### src/rtl/clock_divider_bank.sv
// Bank of runtime-programmable 50%-duty clock dividers, each with a rising-edge tick.
// Latency: all outputs registered; clk_out rises H edges after enable, sync or reset release.
// Backpressure: none; config writes are always accepted and applied at a glitch-free point.
module clock_divider_bank #(
    parameter int  NUM_CH     = 2,
    parameter int  CNT_W      = 16,
    parameter int  RESET_HALF = 5,
    localparam int CH_W       = (NUM_CH > 1) ? $clog2(NUM_CH) : 1
) (
    input  logic              clock1M,
    input  logic              reset,
    input  logic [NUM_CH-1:0] en,
    input  logic              sync,
    input  logic              cfg_we,
    input  logic [CH_W-1:0]   cfg_ch,
    input  logic [CNT_W-1:0]  cfg_half,
    output logic [NUM_CH-1:0] clk_out,
    output logic [NUM_CH-1:0] tick,
    output logic [NUM_CH-1:0] cfg_pending
);

    for (genvar i = 0; i < NUM_CH; i++) begin : g_ch
        logic [CNT_W-1:0] act_h;
        logic [CNT_W-1:0] pend_h;
        logic [CNT_W-1:0] cnt;
        logic             pend;
        logic             clk_q;
        logic             tick_q;
        logic             wr_hit;
        logic             run;
        logic             tc;
        logic             fall_tc;

        // Out-of-range channel numbers never match any i, so they are dropped here.
        assign wr_hit  = cfg_we && (int'(cfg_ch) == i);
        assign run     = en[i] && (act_h != '0);
        assign tc      = (cnt == act_h - CNT_W'(1));
        assign fall_tc = run && tc && clk_q;

        always_ff @(posedge clock1M) begin
            if (reset) begin
                act_h  <= CNT_W'(RESET_HALF);
                pend_h <= '0;
                pend   <= 1'b0;
                cnt    <= '0;
                clk_q  <= 1'b0;
                tick_q <= 1'b0;
            end else begin
                // A write landing on an apply edge takes effect on that same edge.
                if (sync || fall_tc) begin
                    if (wr_hit) begin
                        act_h <= cfg_half;
                    end else if (pend) begin
                        act_h <= pend_h;
                    end
                    pend <= 1'b0;
                end else if (wr_hit) begin
                    pend_h <= cfg_half;
                    pend   <= 1'b1;
                end else if (pend && !run) begin
                    act_h <= pend_h;
                    pend  <= 1'b0;
                end

                if (sync || !run) begin
                    cnt    <= '0;
                    clk_q  <= 1'b0;
                    tick_q <= 1'b0;
                end else if (tc) begin
                    cnt    <= '0;
                    clk_q  <= ~clk_q;
                    tick_q <= ~clk_q;
                end else begin
                    cnt    <= cnt + CNT_W'(1);
                    tick_q <= 1'b0;
                end
            end
        end

        assign clk_out[i]     = clk_q;
        assign tick[i]        = tick_q;
        assign cfg_pending[i] = pend;
    end

endmodule

### config.mk
export PLATFORM = ihp-sg13g2
export DESIGN_NAME = clock_divider_bank
export DESIGN_NICKNAME = d
export VERILOG_FILES = /design/src/rtl/clock_divider_bank.sv
export SDC_FILE = /design/constraint.sdc
export NUM_CORES = 1
export LEC_CHECK = 0
export BUFFER_PORTS_ARGS = -buffer_cell sg13g2_buf_4
export CAP_MARGIN = 10
export CORE_ASPECT_RATIO = 1.75
export CORE_MARGIN = 35
export CORE_UTILIZATION = 55
export CTS_BUF_LIST = sg13g2_buf_4
export DETAILED_ROUTE_END_ITERATION = 16
export MAX_ROUTING_LAYER = Metal4
export PLACE_DENSITY = 0.85
export SYNTH_ARGS = -nofsm -noshare
export SYNTH_HDL_FRONTEND = slang
export SYNTH_SLANG_ARGS = --single-unit
### constraint.sdc
create_clock -name clock1M -period 2.5 [get_ports clock1M]
set_input_delay 0 -clock clock1M [delete_from_list [all_inputs] [get_ports clock1M]]
set_output_delay 0 -clock clock1M [all_outputs]
set_load 0.01 [all_outputs]
# Word level (Yosys, flattened, before mapping)
# Cells that the tools add are included.
# totals
out_inout_bits,6
inputBits,23
word_cells,77
reg_bits,102
# classes
muxes,14
n_reduce_logical,34
n_eq_ne,6
bitwise,7
n_addsub,4
# ops
op,count
two-way mux 16 bit,10
adder 16 x 1 -> 16 bit (second input constant),2
equality test 16 bit,2
nonzero test 16 bit,2
subtractor 16 x 1 -> 16 bit (second input constant),2
OR reduction 3 bit,4
logical AND 1 bit,10
nonzero test 2 bit,4
OR reduction 2 bit,4
inverter 1 bit,7
inequality test 3 bit (second input constant),2
AND reduction 3 bit,2
logical OR 1 bit,4
two-way mux 1 bit,4
inequality test 2 x 1 -> 1 bit (second input constant),2
AND reduction 2 bit,2
zero test 1 bit,2

# Longest topological paths before layout
# Gate-level depths: netlist (run 1).
# logic_depth
word_depth,7
ltp_mapped,12
ltp_nobuf,9

# Least setup slack after synthesis (run 1)
# Ideal clock, no wire load.
# synth_timing
kind,register to register
from,register g_ch[0].act_h[0]
to,register g_ch[0].pend_h[10]
path_stages_with_launch,12
setup_slack_ns,0.649
setup_time_ns,0.125
t_required_ns,2.375
period_less_slack_ns,1.851
n_path_buf,2
arrival_ns,1.726
path_cell_list,dfrbpq_1 nor4_2 nand4_1 nor2_1 mux2_1 o21ai_1 nand4_1 nand3_1 buf_8 buf_16 mux2_1 nor2b_2
# synth_between
elab_chain_len,7
elab_cells_between_ends,9
classes_between,add/sub: 1; eq/ne: 1; bitwise: 1; reduce/logical: 6
# synth_lines
element,line,text
start: declaration,23,logic [CNT_W-1:0] act_h;
start signal: assignment,42,act_h <= CNT_W'(RESET_HALF);
start signal: assignment,52,act_h <= cfg_half;
start signal: assignment,54,act_h <= pend_h;
subtractor 16 x 1 -> 16 bit or nonzero test 16 bit (tied branches),"37, 36",
equality test 16 bit or logical AND 1 bit (tied branches),"37, 36",
logical AND 1 bit (*) (2 in a row),38,assign fall_tc = run && tc && clk_q;
logical OR 1 bit (*),50,if (sync || fall_tc) begin
inverter 1 bit (no line) (*),--,
AND reduction 2 bit (no line) (*),--,
end signal: assignment,58,pend_h <= cfg_half;
end: declaration,24,logic [CNT_W-1:0] pend_h;
# Every way passes the cells marked *; elsewhere a longest branch is shown, timed or not.
# A chain may end at the register's enable or synchronous reset.

# Final worst setup path (run 1)
# layout_timing
from,register g_ch[0].act_h[1]
to,register g_ch[0].act_h[10]
# layout_between
elab_chain_len,7
elab_cells_between_ends,14
classes_between,add/sub: 1; eq/ne: 3; mux: 1; reduce/logical: 9
# layout_lines
element,line
subtractor 16 x 1 -> 16 bit or nonzero test 16 bit (tied branches),"37, 36"
equality test 16 bit or logical AND 1 bit (tied branches),"37, 36"
logical AND 1 bit (2 in a row),38
logical OR 1 bit,50
"inequality test 3 bit (no line), or another cell as far along",--
AND reduction 3 bit (no line),--
# Parallel ways exist; a longest one is shown, timed or not.

==> reports/summary.txt, run 1 <==
status: complete, but fails checks
failing checks: max-fanout violations
routability cong.: 0.581
Cell Rows: 48
initial core utilization: 0.568
register area share after synthesis: 0.457
Metal3 WL: 6.49 mm
maximum clock rate: 0.434 GHz
relative slew slack: 0.873
CTS tree: done
Worst Slack Setup Final: 196 ps
Yosys Warn Count: 1
deepest clock path buffer count: 2
total grt overflow: 0
Leakage Power: 486 nW
Pre-Repair DR Iteration Count: 5
post-synth cell types: 38
CTS Buf Count: 17
commonest register cell after synthesis: dfrbpq_1
Die X-Extent: 177 um
setup TNS: 0 ps
total die area: 45300 um2
final HPWL from detailed placement: 15.3 mm
Clock Tree Root: buf_4
Layout Nets: 821
Worst-path clk slew: 50 ps
Resized Gates After CTS: 0
critical path class: reg2reg
Hold Vio Cnt, Final: 0
post-route minimum period: 2300 ps
Max IR drop VDD: 1.65 mV
Avg Inst Size Synth: 17.3 um2
Final ANT Viol Nets: 0
Syn Std Cell Area: 10900 um2
max-fanout violation count: 1
slew of the pin with the lowest slew margin: 320 ps
hold crit path type: in2reg
CP Max Fanout: 8
Final Routed Wirelength: 19.1 mm
vias per inst: 6.00
synthesized flop and latch total: 102
Antenna Cells: 0
I/O Pins: 29
DRC: 0
ratio of cells with drive above 1 in the final layout: 0.102
largest net degree at the start of global routing: 17
area occupied by multi-input gates: 5160 um2
dpl ws: 95.1 ps
core area: 19200 um2
Worst Path Arrival: 2450 ps
fillcell total: 959
power per cell area: 261 nW/um2
CP required: 2650 ps
first-pass GRT wire length: 30.2 mm
Final period util: 0.921
Area Growth Syn to Fin: 13.7%
sequential cell area: 5000 um2
uppermost layer routed: Metal4
clk sinks: 102
R2R setup slack: 200 ps
Slew Viols, Final: 0
CP endpoint kind: register
Gate Count Post-Synth: 631
Tap Count: 0
DR WL/cell: 23.7 um
CTS H-tree depth: 4
Die Ht: 256 um
# port buffers: 28
Fin Clk Skew: 8.48 ps
setup violators final: 0
antenna violations before repair: 0
routed vias: 4836
Metal4 WL: 1.15 mm
vias in the first global route: 4682
# Max-Cap Violations: 0
Startpoint Class: register
DRT iter0 DRCs: 309
gr usage total: 0.0794
Metal2 WL: 11.5 mm
Skew-Pair Late Insertion Delay: 300 ps
hold_ws: 19.8 ps
[stage by stage]
stage	utilization	instance area, um2	total power [W]	std cells
6_report	0.646	12400	0.00324	806
5_1_grt	0.646	12400	0.00335	806
2_1_floorplan	-	11700	0.00256	732
3_3_place_gp	0.612	11800	0.00262	752
4_1_cts	0.641	12300	0.00325	795
3_5_place_dp	0.612	11800	0.00263	752
[synth_stat cells, drive strengths merged (24+ instances only)]
cell type	n	area (um2)
buf	45	593
xnor2	28	406
nor3	28	261
nor2b	50	479
nand2	25	181
a21oi	24	229
mux2	60	1110
nand2b	26	236
nor2	71	515
xor2	26	377
dfrbpq	102	5000
inv	29	158
[where the power goes]
part / total [W] / switching [W] / internal (W)
Combinational: 0.000329 / 0.000166 / 0.000164
Sequential: 0.00230 / 0.0000348 / 0.00226
Clock: 0.000615 / 0.000354 / 0.000261
Total: 0.00324 / 0.000554 / 0.00269
[kinds of logic after synthesis]
family                    Yosys count  share of synthesized area
and+or+nand+nor                   283                      0.241
DFF                               102                      0.457
buffers and inverters              75                     0.0701
muxes                              60                      0.101
AOI/OAI and AO/OA                  56                     0.0583
xor gates and xnor gates           54                     0.0717
other                               1                   0.000664
[worst max-delay path: stages, from the launching register on]
cell	delay, ps
dfrbpq_1	230
nor4_2	140
buf_2	130
nand4_1	150
nor2_1	190
mux2_1	210
o21ai_1	80
nand4_1	170
buf_2	140
a21oi_2	170
buf_2	170
buf_1	140
a21oi_1	90
a221oi_1	150
[metal layers]
metal | vias to the layer above | global-route usage
Metal1 | 2460 | -
Metal2 | 2183 | 0.168
Metal3 | 193 | 0.0691
Metal4 | 0 | 0.00369
Metal5 | - | -
[state kept, by name, summed over array words and instances (netlist names)]
signal	count
g_ch.act_h	32
g_ch.cnt	32
g_ch.pend_h	32
g_ch.clk_q	2
g_ch.pend	2
g_ch.tick_q	2
[timing repair]
action	CTS	global route
setup buffers	0	11
hold buffers	16	0
setup endpoints to repair	0	18
hold endpoints to repair	44	0
[layout make-up]
type / instances / area share
multi-input cells: 453 / 0.415
clock buffers: 17 / 0.0199
repair buffers: 93 / 0.0863
clock inverters: 10 / 0.00438
inverters: 29 / 0.0127
tie cells: 102 / 0.0596
flip-flops and latches: 102 / 0.402
[cell usage in the layout, fill, tap and decap left out, types with 27 or more instances in the layout]
master      n
buf_1      41
inv_1      39
xnor2_1    28
tiehi     102
mux2_1     50
nor2_1     71
nor2b_1    43
buf_4      46
dfrbpq_1  102
nor3_1     27
[worst paths after layout]
check | end | cells after the start | start
setup / recovery | g_ch[0].act_h[10]$_SDFFE_PP0P_ | 13 | g_ch[0].act_h[1]$_SDFFE_PP0P_
hold / removal | g_ch[1].clk_q$_SDFFE_PP0P_ | 5 | en[1]
setup reg to reg | g_ch[0].act_h[10]$_SDFFE_PP0P_ | 13 | g_ch[0].act_h[1]$_SDFFE_PP0P_
hold reg to reg | g_ch[0].act_h[3]$_SDFFE_PP0P_ | 2 | g_ch[0].pend_h[3]$_SDFFE_PP0P_
No activity file was read; power rests on OpenSTA's default activity.
==> run 2: changes to the inputs <==
--- a/config.mk
+++ b/config.mk
@@ -8,7 +8,7 @@
 export BUFFER_PORTS_ARGS = -buffer_cell sg13g2_buf_4
 export CAP_MARGIN = 10
 export CORE_ASPECT_RATIO = 1.75
-export CORE_MARGIN = 35
+export CORE_MARGIN = 20
 export CORE_UTILIZATION = 55
 export CTS_BUF_LIST = sg13g2_buf_4
 export DETAILED_ROUTE_END_ITERATION = 16
==> run 2 against run 1 <==
The run still ends with max-fanout violations unresolved. Clock power is essentially flat. Via count shrank 0.48%. Power is essentially flat. Critical endpoint is now g_ch[1].pend_h[0]$_SDFFE_PP0P_. Global-route usage grew 3.3 points. First-iteration DRC count is 6.5% lower. Clock skew shrank 3.1 ps. Sequential cell count unchanged. Register-to-register slack gained 30 ps.
==> reports/summary.txt, run 2 (same netlist as run 1, synthesis figures left out) <==
Final Routed Wirelength: 18.9 mm (-1.2%)
Final period util: 0.911 (-0.0102)
DRT iter0 DRCs: 289 (-6.5%)
Final ANT Viol Nets: 0 (unchanged)
crit-path leading delay family: simple AND/OR/NAND/NOR gates
hold crit path type: in2reg
Leakage Power: 490 nW (+0.89%)
Top Registers: g_ch.act_h (32), g_ch.cnt (32), g_ch.pend_h (32)
max-fanout violation count: 1 (unchanged)
routed vias: 4813 (-0.48%)
largest net degree at the start of global routing: 17 (unchanged)
dpl cells: 753 (+0.13%)
setup violators final: 0 (unchanged)
Reg-to-Reg End: g_ch[1].pend_h[0]$_SDFFE_PP0P_
total grt overflow: 0 (unchanged)
Worst Slack Setup Final: 222 ps (+25.6 ps)
final HPWL from detailed placement: 14.9 mm (-2.1%)
Area Growth Syn to Fin: 14.0%
DR WL/cell: 23.4 um (-1.5%)
routability cong.: 0.627 (+7.9%)
Antenna Cells: 0 (unchanged)
vias per inst: 5.95 (-0.84%)
post-route minimum period: 2280 ps (-25.6 ps)
Resized Gates After CTS: 0 (unchanged)
relative slew slack: 0.889 (+0.0169)
failing checks: max-fanout violations
Worst R2R Start: g_ch[1].act_h[0]$_SDFFE_PP1P_
Pre-Repair DR Iteration Count: 4 (-1)
Post-Layout Cell Count: 809 (+0.37%)
Hold Vio Cnt, Final: 0 (unchanged)
slowest CP cell: or4_1
Layout Nets: 824 (+0.37%)
slew of the pin with the lowest slew margin: 277 ps (-42.4 ps)
setup TNS: 0 ps (unchanged)
Total Power: 0.00324 W (about the same)
maximum clock rate: 0.439 GHz (+1.1%)
gr usage total: 0.113 (+0.0333)
R2R setup slack: 220 ps (+30 ps)
initial core utilization: 0.568 (unchanged)
Max IR drop VDD: 2.48 mV (+51%)
Worst-path clk slew: 50 ps (about the same)
Crit path largest cell delay: 330 ps (+100 ps)
CTS tree: done
# Max-Cap Violations: 0 (unchanged)
CP Max Fanout: 8 (unchanged)
Min-Delay Startpoint: en[1]
Cell Rows: 48 (unchanged)
critical path class: reg2reg
CTS Buf Count: 17 (unchanged)
CP endpoint kind: register
Startpoint Class: register
RSZ-0062 raised after global routing: no
dpl ws: 102 ps (+7.13 ps)
I/O Pins: 29 (unchanged)
hold path cells: 5 (unchanged)
Slew Viols, Final: 0 (unchanged)
core area: 19200 um2 (unchanged)
deepest clock path buffer count: 2 (unchanged)
CTS H-tree depth: 4 (unchanged)
Tap Count: 0 (unchanged)
commonest non-fill, non-tap cells in the layout: dfrbpq_1, tiehi, nor2_1, mux2_1, buf_4
DRC: 0 (unchanged)
CP bufs+invs: 3 (-1)
CP required: 2670 ps (+20 ps)
# port buffers: 28 (unchanged)
antenna violations before repair: 0 (unchanged)
total die area: 33200 um2 (-27%)
FF-to-FF path depth: 12 (-1)
hold worst-path end: g_ch[1].clk_q$_SDFFE_PP0P_
Cell Chain, Critical Path: or4_1, or4_1, nor4_1, nor4_2, nand2_1, nand4_1, nand3_1, buf_8, buf_2, buf_1, nand2_1, a21oi_1
Die X-Extent: 147 um (-17%)
first-pass GRT wire length: 30.6 mm (+1.4%)
vias in the first global route: 4743 (+1.3%)
power per cell area: 260 nW/um2 (-0.21%)
Clock Tree Root: buf_4
Skew-Pair Late Insertion Delay: 300 ps (about the same)
status: complete, but fails checks
fillcell total: 928 (-3.2%)
Die Ht: 226 um (-12%)
ratio of cells with drive above 1 in the final layout: 0.101 (-0.000377)
Worst Path Arrival: 2450 ps (about the same)
Fin Clk Skew: 5.39 ps (-3.09 ps)
clk sinks: 102 (unchanged)
[run 2: cell types whose count changed in the layout (fill, tap and decap cells not counted)]
cell | before | now
buf_8 | 2 | 1
dlygate4sd3_1 | 16 | 19
buf_2 | 5 | 6
[run 2: worst max path at each step]
stage	depth (start not counted)	from	end	slack (ps)
3_5_place_dp	10	g_ch[0].act_h[1]$_SDFFE_PP0P_	g_ch[0].pend_h[1]$_SDFFE_PP0P_	100
3_3_place_gp	10	g_ch[0].act_h[1]$_SDFFE_PP0P_	g_ch[0].pend_h[6]$_SDFFE_PP0P_	200
2_1_floorplan	11	g_ch[0].act_h[0]$_SDFFE_PP1P_	g_ch[0].pend_h[10]$_SDFFE_PP0P_	650
6_report	12	g_ch[1].act_h[0]$_SDFFE_PP1P_	g_ch[1].pend_h[0]$_SDFFE_PP0P_	220
4_1_cts	10	g_ch[0].act_h[1]$_SDFFE_PP0P_	g_ch[0].pend_h[1]$_SDFFE_PP0P_	90
5_1_grt	12	g_ch[1].act_h[0]$_SDFFE_PP1P_	g_ch[1].pend_h[0]$_SDFFE_PP0P_	20
[run 2: area by class of cell]
class / instances / area [um2] / area share
Sequential cell: 102 / 5000 / 0.401
Tie cell: 102 / 740 / 0.0594
Inverter: 29 / 158 / 0.0127
Clock buffer: 17 / 247 / 0.0198
Clock inverter: 10 / 54.4 / 0.00437
Timing Repair Buffer: 96 / 1110 / 0.0888
Multi-Input combinational cell: 453 / 5160 / 0.414
[run 2: stage by stage]
stage,util,hold slack [ps],cell area (um2)
global route,0.647,33.5,12500
detailed placement,0.612,157,11800
CTS,0.643,8.84,12400
floorplan,-,148,11700
finish,0.647,32.1,12500
global placement,0.612,156,11800
[run 2: per-layer routing]
metal	share of wire	wire, um	global-route usage	vias up
Metal1	-	-	-	2458
Metal2	0.58	10900	0.233	2141
Metal3	0.35	6560	0.100	214
Metal4	0.077	1460	0.00817	0
Metal5	0	0	-	-
[run 2: power breakdown]
part	switching [W]	total, W	internal (W)
sequential	0.0000351	0.00230	0.00226
clock	0.000354	0.000615	0.000261
combinational	0.000166	0.000331	0.000165
total	0.000555	0.00324	0.00269
[run 2: tightest hold or removal path, cell delays in order]
cell and delay, ps:
buf_4 60, inv_1 30, a21oi_1 80, nand2_1 80
nor2_1 50
[run 2: repair_timing]
item	CTS	global route
setup endpoints to repair	0	17
endpoints found under the hold margin	50	1
setup buffers	0	10
hold buffers	18	1
==> run 3: changes to the inputs <==
--- a/config.mk
+++ b/config.mk
@@ -7,7 +7,7 @@
 export LEC_CHECK = 0
 export BUFFER_PORTS_ARGS = -buffer_cell sg13g2_buf_4
 export CAP_MARGIN = 10
-export CORE_ASPECT_RATIO = 1.75
+export CORE_ASPECT_RATIO = 0.9
 export CORE_MARGIN = 20
 export CORE_UTILIZATION = 55
 export CTS_BUF_LIST = sg13g2_buf_4
==> run 3 against run 2 <==
The flow still finishes with violations (max-fanout violations). Sequential share of layout area fell by 0.11 points. Routed wire length down 5.4%. Clock power is 1% higher. Worst hold slack worse by 13 ps. Core utilization increased by 0.81 points. Critical endpoint is now g_ch[1].act_h[15]$_SDFFE_PP0P_.
==> reports/summary.txt, run 3 (same netlist as run 1, synthesis figures left out) <==
final HPWL from detailed placement: 13.8 mm (-7.7%)
antenna violations before repair: 0 (unchanged)
max-fanout violation count: 1 (unchanged)
maximum clock rate: 0.443 GHz (+0.92%)
Cell Rows: 34 (-29%)
Antenna Cells: 0 (unchanged)
hold crit path type: in2reg
total die area: 32800 um2 (-1.3%)
initial core utilization: 0.573 (+0.00551)
first-pass GRT wire length: 28.9 mm (-5.5%)
Leakage Power: 478 nW (-2.6%)
vias in the first global route: 4693 (-1.1%)
CP endpoint kind: register
setup TNS: 0 ps (unchanged)
deepest clock path buffer count: 2 (unchanged)
Skew-Pair Late Insertion Delay: 290 ps (about the same)
gr usage total: 0.101 (-0.0113)
CTS H-tree depth: 4 (unchanged)
Die X-Extent: 189 um (+29%)
Fin Clk Skew: 6.60 ps (+1.21 ps)
Max IR drop VDD: 3.90 mV (+57%)
routed vias: 4602 (-4.4%)
slowest CP cell: or4_1
largest net degree at the start of global routing: 17 (unchanged)
Util after Layout: 0.655 (+0.00809)
Hold Vio Cnt, Final: 0 (unchanged)
post-route minimum period: 2260 ps (-20.7 ps)
# Max-Cap Violations: 0 (unchanged)
failing checks: max-fanout violations
RSZ-0062 raised after global routing: no
Slew Viols, Final: 0 (unchanged)
DRT iter0 DRCs: 160 (-45%)
total grt overflow: 0 (unchanged)
DR WL/cell: 22.1 um (-5.5%)
CP required: 2670 ps (about the same)
core area: 19100 um2 (-0.96%)
Area Growth Syn to Fin: 14.3%
slew of the pin with the lowest slew margin: 278 ps (+1.11 ps)
status: complete, but fails checks
CTS tree: done
Cell Chain, Critical Path: or4_1, nor4_1, a22oi_1, nor4_2, nand4_1, a21oi_2, buf_8, buf_1, nor2b_1, nor3_1
relative slew slack: 0.889 (about the same)
Crit path largest cell delay: 330 ps (about the same)
CTS Buf Count: 17 (unchanged)
CP Max Fanout: 8 (unchanged)
Clock Tree Root: buf_4
CP bufs+invs: 2 (-1)
routability cong.: 0.643 (+2.6%)
Worst-path clk slew: 50 ps (about the same)
commonest non-fill, non-tap cells in the layout: dfrbpq_1, tiehi, nor2_1, mux2_1, buf_4
Layout Nets: 825 (+0.12%)
critical path class: reg2reg
DRC: 0 (unchanged)
Startpoint Class: register
Final ANT Viol Nets: 0 (unchanged)
Top Registers: g_ch.act_h (32), g_ch.cnt (32), g_ch.pend_h (32)
ratio of cells with drive above 1 in the final layout: 0.102 (+0.00111)
Final period util: 0.903 (-0.00828)
setup violators final: 0 (unchanged)
# port buffers: 28 (unchanged)
clk sinks: 102 (unchanged)
crit-path leading delay family: simple AND/OR/NAND/NOR gates
I/O Pins: 29 (unchanged)
Final Routed Wirelength: 17.9 mm (-5.4%)
Resized Gates After CTS: 0 (unchanged)
vias per inst: 5.68 (-4.5%)
power per cell area: 260 nW/um2 (-0.14%)
Pre-Repair DR Iteration Count: 4 (unchanged)
Worst Path Arrival: 2430 ps (-20 ps)
Die Ht: 174 um (-23%)
Tap Count: 0 (unchanged)
## run 3: cell types whose count changed in the layout (fill, tap and decap cells not counted)
cell,delta
buf_1,+1
buf_2,-2
buf_4,+1
buf_8,+2
dlygate4sd3_1,-1
## run 3: worst reg2reg max path: stages (launching register included)
cell and delay (ps):
dfrbpq_1 220, or4_1 330, nor4_1 290, a22oi_1 190
nor4_2 210, nand4_1 240, a21oi_2 220, buf_8 140
buf_1 110, nor2b_1 140, nor3_1 50
## run 3: stage by stage
step / hold WS [ps] / instance area [um2] / std cells / setup WS (ps) / power [W]
floorplan: 148 / 11700 / 732 / 649 / 0.00256
global placement: 167 / 11800 / 750 / 245 / 0.00261
detailed placement: 179 / 11800 / 750 / 120 / 0.00263
CTS: 15.1 / 12400 / 795 / 93.1 / 0.00325
global route: 23.6 / 12500 / 810 / 26.1 / 0.00336
finish: 19.5 / 12500 / 810 / 243 / 0.00325
## run 3: final cells by class
type                            count  area [um2]
Fill cell                         920        6570
Multi-Input combinational cell    453        5160
Sequential cell                   102        5000
Timing Repair Buffer               97        1140
Tie cell                          102         740
Clock buffer                       17         247
Inverter                           29         158
Clock inverter                     10        54.4
## run 3: final timing paths
path | from | end | slack (ps) | depth (start not counted)
setup / recovery | g_ch[1].act_h[0]$_SDFFE_PP1P_ | g_ch[1].act_h[15]$_SDFFE_PP0P_ | 240 | 10
hold / removal | en[0] | g_ch[0].clk_q$_SDFFE_PP0P_ | 20 | 5
setup reg to reg | g_ch[1].act_h[0]$_SDFFE_PP1P_ | g_ch[1].act_h[15]$_SDFFE_PP0P_ | 240 | 10
hold reg to reg | g_ch[0].pend_h[14]$_SDFFE_PP0P_ | g_ch[0].act_h[14]$_SDFFE_PP0P_ | 310 | 2
## run 3: metal layers
| layer | vias to the layer above | global-route usage | wire length (um) | part of all wire |
|---|---|---|---|---|
| Metal5 | - | - | 0 | 0 |
| Metal4 | 0 | 0.000405 | 483 | 0.027 |
| Metal1 | 2461 | - | - | - |
| Metal2 | 2025 | 0.182 | 9570 | 0.53 |
| Metal3 | 116 | 0.117 | 7840 | 0.44 |
## run 3: repair_timing
action,CTS,global route
hold buffers,18,0
hold endpoints to repair,47,0
setup buffers,0,15
setup endpoints to repair,0,21
## run 3: report_power, final
group,internal (W),switching [W]
sequential,0.00226,0.0000348
clock,0.000261,0.000360
combinational,0.000168,0.000162
total,0.00269,0.000557
